<file path="src/rtl/retire_ctrl.sv">
// Retirement controller: picks how many ROB head slots commit each cycle and
// sequences the flush and halt outcomes that a retiring head can trigger.
module retire_ctrl #(
  parameter int N      = 3,
  parameter int CNT_W  = $clog2(N+1),
  parameter int AREG_W = 5,
  parameter int PREG_W = 6
) (
  input  logic                clock,
  input  logic                reset,
  input  logic [CNT_W-1:0]    head_valid_cnt,
  input  logic [N-1:0]        head_complete,
  input  logic [N-1:0]        head_exception,
  input  logic [N-1:0]        head_halt,
  input  logic [N-1:0]        head_is_store,
  input  logic [N-1:0]        head_has_dest,
  input  logic [N*AREG_W-1:0] head_areg,
  input  logic [N*PREG_W-1:0] head_preg,
  input  logic [N*PREG_W-1:0] head_old_preg,
  input  logic                store_ready,
  input  logic                retire_stall,
  output logic [CNT_W-1:0]    num_retiring,
  output logic [N-1:0]        amap_we,
  output logic [N*AREG_W-1:0] amap_areg,
  output logic [N*PREG_W-1:0] amap_preg,
  output logic [N-1:0]        free_valid,
  output logic                store_commit,
  output logic                flush,
  output logic                halted,
  output logic [31:0]         retired_total
);

  typedef enum logic [1:0] {RUN, FLUSH, HALTED} state_t;

  state_t             state_q, state_d;
  logic               flush_q, flush_d;
  logic               halted_q, halted_d;
  logic [31:0]        retired_total_q, retired_total_d;

  logic [CNT_W-1:0]   valid_n;
  logic [CNT_W-1:0]   k;
  logic [N-1:0]       we;
  logic               open;
  logic               seen_store;
  logic               take_exc;
  logic               take_halt;

  // The free list consumes head_old_preg directly; free_valid is the only qualifier.
  logic unused_old_preg;
  assign unused_old_preg = ^head_old_preg;

  // Walk the head oldest-first; the prefix closes at the first slot that cannot
  // retire, and a halt closes it right after being included.
  always_comb begin
    valid_n    = (head_valid_cnt > CNT_W'(N)) ? CNT_W'(N) : head_valid_cnt;
    k          = '0;
    we         = '0;
    seen_store = 1'b0;
    take_exc   = 1'b0;
    take_halt  = 1'b0;
    open       = (state_q == RUN) && !retire_stall;
    for (int i = 0; i < N; i++) begin
      if (open) begin
        if (CNT_W'(i) >= valid_n || !head_complete[i]) begin
          open = 1'b0;
        end else if (head_exception[i]) begin
          open     = 1'b0;
          take_exc = 1'b1;
        end else if (head_is_store[i] && (seen_store || !store_ready)) begin
          open = 1'b0;
        end else begin
          k     = k + CNT_W'(1);
          we[i] = head_has_dest[i];
          if (head_is_store[i]) seen_store = 1'b1;
          if (head_halt[i]) begin
            take_halt = 1'b1;
            open      = 1'b0;
          end
        end
      end
    end
  end

  always_comb begin
    state_d = state_q;
    case (state_q)
      RUN:     if (take_halt) state_d = HALTED;
               else if (take_exc) state_d = FLUSH;
      FLUSH:   state_d = RUN;
      HALTED:  state_d = HALTED;
      default: state_d = RUN;
    endcase
    flush_d         = (state_d == FLUSH);
    halted_d        = (state_d == HALTED);
    retired_total_d = retired_total_q + 32'(k);
  end

  always_ff @(posedge clock) begin
    if (reset) begin
      state_q         <= RUN;
      flush_q         <= 1'b0;
      halted_q        <= 1'b0;
      retired_total_q <= '0;
    end else begin
      state_q         <= state_d;
      flush_q         <= flush_d;
      halted_q        <= halted_d;
      retired_total_q <= retired_total_d;
    end
  end

  assign num_retiring  = k;
  assign amap_we       = we;
  assign free_valid    = we;
  assign amap_areg     = head_areg;
  assign amap_preg     = head_preg;
  assign store_commit  = seen_store;
  assign flush         = flush_q;
  assign halted        = halted_q;
  assign retired_total = retired_total_q;

endmodule

</file>
<file path="config.mk">
export PLATFORM = ihp-sg13g2
export DESIGN_NAME = retire_ctrl
export DESIGN_NICKNAME = d
export VERILOG_FILES = /design/src/rtl/retire_ctrl.sv
export SDC_FILE = /design/constraint.sdc
export NUM_CORES = 1
export LEC_CHECK = 0
export BUFFER_PORTS_ARGS = -buffer_cell sg13g2_buf_2
export CAP_MARGIN = 0
export CORE_MARGIN = 25
export CORE_UTILIZATION = 47
export CTS_CLUSTER_SIZE = 6
export DETAILED_ROUTE_END_ITERATION = 7
export PLACE_DENSITY = 0.87
export SLEW_MARGIN = 30
export SYNTH_ARGS = -nofsm -noshare
export SYNTH_HDL_FRONTEND = slang
export SYNTH_SLANG_ARGS = --single-unit
</file>
<file path="constraint.sdc">
create_clock -name clock -period 1.8 [get_ports clock]
set_clock_uncertainty 0.15 [all_clocks]
set_input_delay 0.09 -clock clock [delete_from_list [all_inputs] [get_ports clock]]
set_output_delay 0.09 -clock clock [all_outputs]
set_load 0.01 [all_outputs]
</file>
<file path="ihp-sg13g2_excerpts/config.mk">
# Excerpt of ihp-sg13g2/config.mk
# The design's config.mk overrides what is set with ?=.
export DONT_USE_CELLS += \
sg13g2_lgcp_1 \
sg13g2_sighold \
sg13g2_slgcp_1 \
sg13g2_dfrbp_2
export IO_PLACER_V ?= Metal2
export IO_PLACER_H ?= Metal3
export CORE_MARGIN ?= 17.5
export PLACE_DENSITY ?= 0.65
export MIN_ROUTING_LAYER    ?= Metal2
export MAX_ROUTING_LAYER    ?= Metal5
</file>
<file path="ihp-sg13g2_excerpts/tech.lef">
# Excerpt of ihp-sg13g2/lef/sg13g2_tech.lef
LAYER Metal2
  TYPE ROUTING ;
  DIRECTION VERTICAL ;
  PITCH 0.48 ;
  WIDTH 0.20 ;
END Metal2
LAYER Metal3
  TYPE ROUTING ;
  DIRECTION HORIZONTAL ;
  PITCH 0.42 ;
  WIDTH 0.20 ;
END Metal3
LAYER Metal4
  TYPE ROUTING ;
  DIRECTION VERTICAL ;
  PITCH 0.48 ;
  WIDTH 0.20 ;
END Metal4
LAYER Metal5
  TYPE ROUTING ;
  DIRECTION HORIZONTAL ;
  PITCH 0.42 ;
  WIDTH 0.20 ;
END Metal5
# Excerpt of ihp-sg13g2/lef/sg13g2_stdcell.lef
SITE CoreSite
  CLASS CORE ;
  SIZE 0.48 BY 3.78 ;
END CoreSite
</file>
<file path="ihp-sg13g2_excerpts/setRC.tcl">
# Excerpt of ihp-sg13g2/setRC.tcl
# Resistance in kohm and capacitance in pF, per um of wire. Final timing uses extracted values instead.
set_layer_rc -layer Metal2 -resistance 2.53519E-03 -capacitance 1.69121E-04
set_layer_rc -layer Metal3 -resistance 1.54329E-03 -capacitance 1.82832E-04
set_layer_rc -layer Metal4 -resistance 6.31424E-04 -capacitance 1.66454E-04
set_layer_rc -layer Metal5 -resistance 6.84051E-04 -capacitance 8.57431E-05
set_wire_rc -signal -resistance 2.07259E-03 -capacitance 1.73072E-04
set_wire_rc -clock -resistance 2.48603E-03 -capacitance 1.44812E-04
</file>
<file path="ihp-sg13g2_excerpts/cells.lib">
/* An excerpt, not the whole library; the values are those that the flow read. Cells: for some kinds
   of gate, the type with the most instances after synthesis. Some cells of the worst setup path
   after layout are included. Some of that path's arcs have their delay table, in full. Other cells,
   attributes and tables are omitted. */
/* ihp-sg13g2/lib/sg13g2_stdcell_typ_1p20V_25C.lib */
library (sg13g2_stdcell_typ_1p20V_25C) {
  delay_model : table_lookup;
  capacitive_load_unit (1,pf);
  leakage_power_unit : "1pW";
  time_unit : "1ns";
  voltage_unit : "1V";
  nom_temperature : 25;
  nom_voltage : 1.2;
  operating_conditions (sg13g2_stdcell_typ_1p20V_25C) {
    process : 1;
    temperature : 25;
    voltage : 1.2;
  }
  lu_table_template (TIMING_DELAY_7x7ds1) {
    variable_1 : input_net_transition;
    variable_2 : total_output_net_capacitance;
  }
  cell (sg13g2_a21oi_1) {
    area : 9.072;
    pin (Y) {
      direction : "output";
      function : "!((A1*A2)+B1)";
      timing () {
        related_pin : "A1";
        timing_sense : negative_unate;
        timing_type : combinational;
        cell_rise (TIMING_DELAY_7x7ds1) {
          index_1 ("0.0186, 0.0966, 0.174, 0.3294, 0.6408, 1.263, 2.5074");
          index_2 ("0.001, 0.0234, 0.039, 0.0648, 0.108, 0.18, 0.3");
          values ( \
            "0.0469102, 0.178703, 0.268736, 0.417645, 0.666346, 1.08112, 1.77306", \
            "0.0726478, 0.211162, 0.301619, 0.450773, 0.700058, 1.11469, 1.80719", \
            "0.0867366, 0.238452, 0.33006, 0.479457, 0.728737, 1.14493, 1.8359", \
            "0.104241, 0.286579, 0.384197, 0.536899, 0.787412, 1.20277, 1.8944", \
            "0.123357, 0.362764, 0.476565, 0.644055, 0.90416, 1.32262, 2.015", \
            "0.142695, 0.469674, 0.613915, 0.814119, 1.10644, 1.5496, 2.25152", \
            "0.167298, 0.610371, 0.806202, 1.06678, 1.42268, 1.93598, 2.69387" \
          );
        }
      }
    }
    pin (A1) {
      direction : "input";
      capacitance : 0.00301392;
    }
    pin (A2) {
      direction : "input";
      capacitance : 0.00304949;
    }
    pin (B1) {
      direction : "input";
      capacitance : 0.00287829;
    }
  }
  cell (sg13g2_buf_1) {
    area : 7.2576;
    cell_leakage_power : 110.317;
    pin (X) {
      direction : "output";
      function : "A";
      timing () {
        related_pin : "A";
        timing_sense : positive_unate;
        timing_type : combinational;
        cell_fall (TIMING_DELAY_7x7ds1) {
          index_1 ("0.0186, 0.0966, 0.174, 0.3294, 0.6408, 1.263, 2.5074");
          index_2 ("0.001, 0.0234, 0.039, 0.0648, 0.108, 0.18, 0.3");
          values ( \
            "0.0526983, 0.107891, 0.142774, 0.200168, 0.296146, 0.455843, 0.722237", \
            "0.0854813, 0.142136, 0.177085, 0.234525, 0.330515, 0.491617, 0.756459", \
            "0.105421, 0.163464, 0.198522, 0.256115, 0.352066, 0.511884, 0.778005", \
            "0.132725, 0.194589, 0.229552, 0.287209, 0.383192, 0.54323, 0.809102", \
            "0.16867, 0.237272, 0.27227, 0.32979, 0.425438, 0.585066, 0.851331", \
            "0.212305, 0.292907, 0.329177, 0.387075, 0.482603, 0.641712, 0.908017", \
            "0.262584, 0.362418, 0.402889, 0.463657, 0.559591, 0.719389, 0.985341" \
          );
        }
      }
    }
    pin (A) {
      direction : "input";
      capacitance : 0.00226339;
    }
  }
  cell (sg13g2_dfrbpq_1) {
    area : 48.9888;
    cell_leakage_power : 510.516;
    pin (Q) {
      direction : "output";
      function : "IQ";
    }
    pin (CLK) {
      direction : "input";
      capacitance : 0.00276968;
    }
    pin (D) {
      direction : "input";
      capacitance : 0.00141962;
    }
    pin (RESET_B) {
      direction : "input";
      capacitance : 0.00508666;
    }
    ff (IQ,IQN) {
      clear : "RESET_B'";
      clocked_on : "CLK";
      next_state : "D";
    }
  }
  cell (sg13g2_nor2_1) {
    area : 7.2576;
    cell_leakage_power : 82.9235;
    pin (Y) {
      direction : "output";
      function : "!(A+B)";
    }
    pin (A) {
      direction : "input";
      capacitance : 0.00304068;
    }
    pin (B) {
      direction : "input";
      capacitance : 0.00291906;
    }
  }
  cell (sg13g2_or2_1) {
    area : 9.072;
    pin (X) {
      direction : "output";
      function : "(A+B)";
      timing () {
        related_pin : "A";
        timing_sense : positive_unate;
        timing_type : combinational;
        cell_fall (TIMING_DELAY_7x7ds1) {
          index_1 ("0.0186, 0.0966, 0.174, 0.3294, 0.6408, 1.263, 2.5074");
          index_2 ("0.001, 0.0234, 0.039, 0.0648, 0.108, 0.18, 0.3");
          values ( \
            "0.0927283, 0.157376, 0.193404, 0.251186, 0.347438, 0.507274, 0.773598", \
            "0.122088, 0.187558, 0.223618, 0.281505, 0.377676, 0.537585, 0.803749", \
            "0.142595, 0.209748, 0.246085, 0.304107, 0.400403, 0.56034, 0.826462", \
            "0.172335, 0.242905, 0.279786, 0.338107, 0.434607, 0.594686, 0.861024", \
            "0.213307, 0.291009, 0.328787, 0.387454, 0.484162, 0.64445, 0.910705", \
            "0.26711, 0.357022, 0.396859, 0.456482, 0.553222, 0.713341, 0.979829", \
            "0.336375, 0.446058, 0.490839, 0.553883, 0.653295, 0.813734, 1.08136" \
          );
        }
      }
    }
    pin (A) {
      direction : "input";
      capacitance : 0.00246875;
    }
    pin (B) {
      direction : "input";
      capacitance : 0.00229712;
    }
  }
}
</file>
# Word level (Yosys, flattened, before mapping)
# Cells that the tools add are included.
# Widths: inputs -> output; s select.
op_classes:
  addsub: 3
  order_cmp: 3
  n_eq_ne: 3
  muxes: 76
  n_reduce_logical: 15
ops:
  columns: ["op", "n"]
  rows:
  - ["$mux 1", 64]
  - ["$add 32x2->32", 1]
  - ["$mux 2", 11]
  - ["$logic_not 1->1", 5]
  - ["$logic_or 1x1->1", 5]
  - ["$add 2x1->2 const B", 2]
  - ["$eq 2x2->1 const B", 2]
  - ["$ge 1x2->1 const A", 2]
  - ["$logic_and 1x1->1", 4]
  - ["$pmux 2 s2", 1]
  - ["$eq 2x1->1 const B", 1]
  - ["$ge 2x2->1 const A", 1]
  - ["$logic_not 2->1", 1]
word_totals:
  regBits: 36
  inputBits: 72
  output_inout_bits: 76
  elab_cells: 104

# Logic depth before layout (Yosys ltp)
logic_depth:
  depth_word: 21
  mapped_depth: 8
  mapped_depth_nobuf: 6

# Least setup slack after synthesis
# Ideal clock, no wire load.
synth_timing:
  path_type: "reg2reg"
  startpoint: "register state_q[0]"
  endpoint: "register retired_total_q[19], in the netlist retired_total[19]"
  setup_time_ns: 0.122
  arrival_ns: 1.311
  t_required_ns: 1.528
  path_slack_ns: 0.217
  path_stages_with_launch: 9
  path_buffers: 2
  period_less_slack_ns: 1.583
  cell_sequence: "dfrbpq_1 > or2_1 > or3_2 > nor4_1 > nand3_1 > buf_2 > buf_2 > a21oi_2 > mux2_1"
synth_via:
  elab_chain_len: 16
  elab_cells_between_ends: 29
  classes_between: "add/sub (3); mux (20); reduce/logical (6)"
synth_rtl:
  columns: ["item", "line_no", "text"]
  rows:
  - ["start, declared", "35", "state_t state_q, state_d;"]
  - ["start signal, assigned", "105", "state_q <= state_d;"]
  - ["$logic_not 2->1 (*)", "61", "open = (state_q == RUN) && !retire_stall;"]
  - ["$logic_and 1x1->1 (*)", "61", null]
  - ["parallel branches: the longest is 12 deep, another holds $add 2x1->2", null, null]
  - ["$mux 2 (*)", "63", "if (open) begin"]
  - ["$add 32x2->32 (*)", "95", "retired_total_d = retired_total_q + 32'(k);"]
  - ["end signal, assigned", "108", "retired_total_q <= retired_total_d;"]
  - ["end, declared", "38", "logic [31:0] retired_total_q, retired_total_d;"]
# Every way passes the cells marked *.
# A chain may end at the register's enable or synchronous reset.

# Final worst setup path
layout_timing:
  startpoint: "register state_q[0]"
  endpoint: "register retired_total_q[28], in the netlist retired_total[28]"
# Same word-level chain as after synthesis.

# Cells and area after synthesis, for the excerpt's cell types
synth_cells_by_type:
  columns: ["cell_type", "n", "area_um2"]
  rows:
  - ["buf_1", 43, 312.1]
  - ["dfrbpq_1", 34, 1665.6]
  - ["nor2_1", 33, 239.5]
  - ["a21oi_1", 20, 181.4]
  - ["or2_1", 1, 9.1]
  - ["types not in the excerpt (29)", 173, 1973.9]
  - ["all cells", 304, 4381.6]

# Worst setup path after layout, arc by arc
# Extracted parasitics: loads include the wires, and delays are computed at the effective capacitance, not at the whole load.
layout_path_start:
  path_type: "reg2reg"
  launch_clk_at_ns: 0.2176
layout_path_arcs:
  columns: ["cell_type", "arc", "edges", "wire_delay_in_ns", "input_slew_ns", "load_cap_pF", "cell_delay_ns", "out_arrival_ns"]
  rows:
  - ["dfrbpq_1", "CLK to Q", "rise to fall", 0.0000, 0.0404, 0.0092, 0.1848, 0.4024]
  - ["or2_1", "A to X", "fall to fall", 0.0000, 0.0369, 0.0093, 0.1235, 0.5259]
  - ["or4_1", "C to X", "fall to fall", 0.0001, 0.0448, 0.0153, 0.2302, 0.7563]
  - ["nor4_2", "C to Y", "fall to rise", 0.0002, 0.0828, 0.0164, 0.2040, 0.9605]
  - ["nand3_1", "B to Y", "rise to fall", 0.0002, 0.2075, 0.0114, 0.1778, 1.1385]
  - ["buf_1", "A to X", "fall to fall", 0.0001, 0.1328, 0.0352, 0.1781, 1.3167]
  - ["a21oi_1", "A1 to Y", "fall to rise", 0.0008, 0.1150, 0.0059, 0.1068, 1.4243]
  - ["mux2_1", "S to X", "rise to fall", 0.0001, 0.0812, 0.0050, 0.1772, 1.6015]
layout_capture:
  arrival_ns: 1.6016
  t_required_ns: 1.7518
  path_slack_ns: 0.1502

==> impl_metrics.ini <==
[outcome]
status = completed

[drt]
drt_iter0_markers = 138
post_drt_wl_per_cell_um = 23.15
drcViolationCount = 0
num_vias = 2132
vias_per_cell = 5.481
wirelength_mm = 9.007
ant_nets = 0
dr.pass1.iters = 4

[setup_path]
rr_worst_depth = 7
endpoint_kind = flip-flop
path_class = flip-flop to flip-flop
cp-endpoint = retired_total[28]
crit_fanout = 8
r2r-start = state_q[0]
r2r-end = retired_total[28]
startpoint_type = flip-flop
crit_arrival_ns = 1.60
path_delay_family = simple AND/OR/NAND/NOR gates
reg2reg_slack_ns = 0.15
crit_start = state_q[0]
critPathBufInv = 1
worstPathCellList = or2_1 -> or4_1 -> nor4_2 -> nand3_1 -> buf_1 -> a21oi_1 -> mux2_1
critPathMaxStageDelay_ns = 0.23
cp_num_cells = 7
slowest_stage = or4_1
crit_required_ns = 1.75

[logic_synthesis]
yosysMostFrequentCell = buf_1
avgSynthCellArea_um2 = 14.41
synth_area_leaders = dfrbpq_1, mux2_1, buf_1
synth_seq_area_share_pct = 38.01
synth_cell_types = 34
yosysWarnings = 1
netlist_instances = 304
synth_top_area_share_pct = 38.01
synth_area_leader_cell = dfrbpq_1
synth_ff_type = dfrbpq_1
synthTopCellsByCount = buf_1, dfrbpq_1, nor2_1, nor2b_1, mux2_1
syn-cell-area_mm2 = 0.004382
synth-seq-cells = 34

[global_route]
busiest_layer = Metal2
grt.metal2_usage_pct = 14.96
antenna_found_initial = 0
grt_util_all_layers_pct = 5.799
grt_pass1_vias = 2178
grt_max_degree = 9
gr-usage-metal3_pct = 8.853
use_metal4_pct = 0.1065
grt-ovfl-total = 0
grt_pass1_wl_mm = 14.08

[place]
place_inst = 371
hpwl_mm = 7.208
place.gp.congestion = 0.5605
place_area_mm2 = 0.004942
port_buffers = 63

[finish]
drive_gt1_share_pct = 23.65
syn_to_final_growth_pct = 17.89
fill_cells = 514
stdcell_count = 389
design_area_mm2 = 0.005166
diodes = 0
layout.nets = 457

[run]
drv_cap = 0

[clock_network]
clk_latency_ns = 0.22
cts_setup_buffers = 0
cts.sinks = 34
cts_buffers = 9
ctsHtreeMaxLevel = 3
clockBufferDepth = 2
cts-root-buf = buf_4
clk_pin_slew_ns = 0.04
cts_tree = done

[floorplanning]
core-area_mm2 = 0.009072
tapCellCount = 0
initial_core_util_pct = 48.30
io_pins = 148
die_width_um = 146.6
dieArea_mm2 = 0.02148
die_h_um = 146.6
num_rows = 25

[power]
leakage_uw = 0.2652
vdd_drop_max_mv = 3.401
power-per-cell-area_mw_per_mm2 = 287.5

[sta]
hold_viol = 0
fin_crit_sh_pct = 91.66
slew_viol_final = 0
final.min_clock_period_ns = 1.650
rsz0062_at_grt = false
fmax_mhz = 606.1
setup_viol = 0
fin_tns_setup_ns = 0
relSlewSlack_pct = 88.61
fanout_violations = 0
whs_ns = 0.02882
worst_pin_slew_ns = 0.2856

[hold_path]
min_path_type = primary input to flip-flop
## metrics by stage
stage | setup slack (ns) | util, % | power (µW)
2_1_floorplan | 0.2172 | - | 1104
3_3_place_gp | 0.1399 | 54.48 | 1106
3_5_place_dp | 0.1275 | 54.48 | 1109
4_1_cts | 0.1058 | 56.82 | 1505
5_1_grt | 0.02046 | 56.94 | 1552
6_report | 0.1502 | 56.94 | 1485
## sequential cells by signal, summed over array words and instances (netlist names)
signal / flops
state_q: 2
retired_total: 32
## layout by cell type, fill, tap and decap left out, types with 5 or more instances in the layout
master	netlist	final
mux2_1	26	26
and2_1	5	5
nand2_1	18	18
nor2b_1	30	30
inv_1	13	19
nand3_1	16	16
buf_2	3	66
dfrbpq_1	34	34
nor2_1	33	33
a21oi_2	8	8
nand4_1	6	6
buf_4	2	11
a21oi_1	20	20
tiehi	1	34
buf_1	43	17
## power by group
group	internal [µW]	total (µW)	switching, µW
clock	193	382	189
sequential	1020	1020	0.870
combinational	31.8	79.7	47.9
total	1250	1490	238
## repair_timing
| action | in CTS | in global routing |
|---|---|---|
| endpoints found under the hold margin | 4 | 0 |
| gates resized for setup | 0 | 1 |
| hold buffers | 3 | 0 |
| endpoints found under the setup margin | 0 | 8 |
## cells by family (layout without fill, tap and decap cells)
group,after synthesis,after routing,synth area share [%]
compound gates,42,42,10.43
xor+xnor,2,2,0.6625
buf+inv,64,116,11.43
flops,34,34,38.01
mux,26,26,10.77
other cells,1,34,0.1656
simple gates,135,135,28.53
## worst reg2reg max path: stages (launching register included)
cell and delay [ns]:
dfrbpq_1 0.18, or2_1 0.12, or4_1 0.23, nor4_2 0.20, nand3_1 0.18, buf_1 0.18
a21oi_1 0.11, mux2_1 0.18
## layout make-up
class / instances / area, µm² / share of cell area [%]
sequential: 34 / 1666 / 32.24
inverter: 13 / 70.76 / 1.370
timing repair buffer: 88 / 800.2 / 15.49
clock inverter: 6 / 32.66 / 0.6322
tie: 34 / 246.8 / 4.777
clock buffer: 9 / 130.6 / 2.529
multi-input combinational: 205 / 2219 / 42.96
## per-layer routing
metal / part of all wire, % / routed length (µm)
Metal5: 0 / 0
Metal4: 2.5 / 225
Metal3: 44 / 3939
Metal2: 54 / 4842
## how the worst min path moves through the flow
stage | cells after the start | to | slack (ns) | startpoint
finish | 3 | state_q[1] | 0.03 | head_halt[0]
floorplan | 2 | state_q[0] | 0.05 | head_exception[2]
detailed placement | 0 | amap_areg[11] | 0.03 | head_areg[11]
global placement | 0 | amap_areg[11] | 0.03 | head_areg[11]
global route | 3 | state_q[1] | 0.02 | head_halt[0]
CTS | 3 | state_q[1] | 0.01 | head_halt[0]
Note: power is estimated with default switching activity, not from simulation.
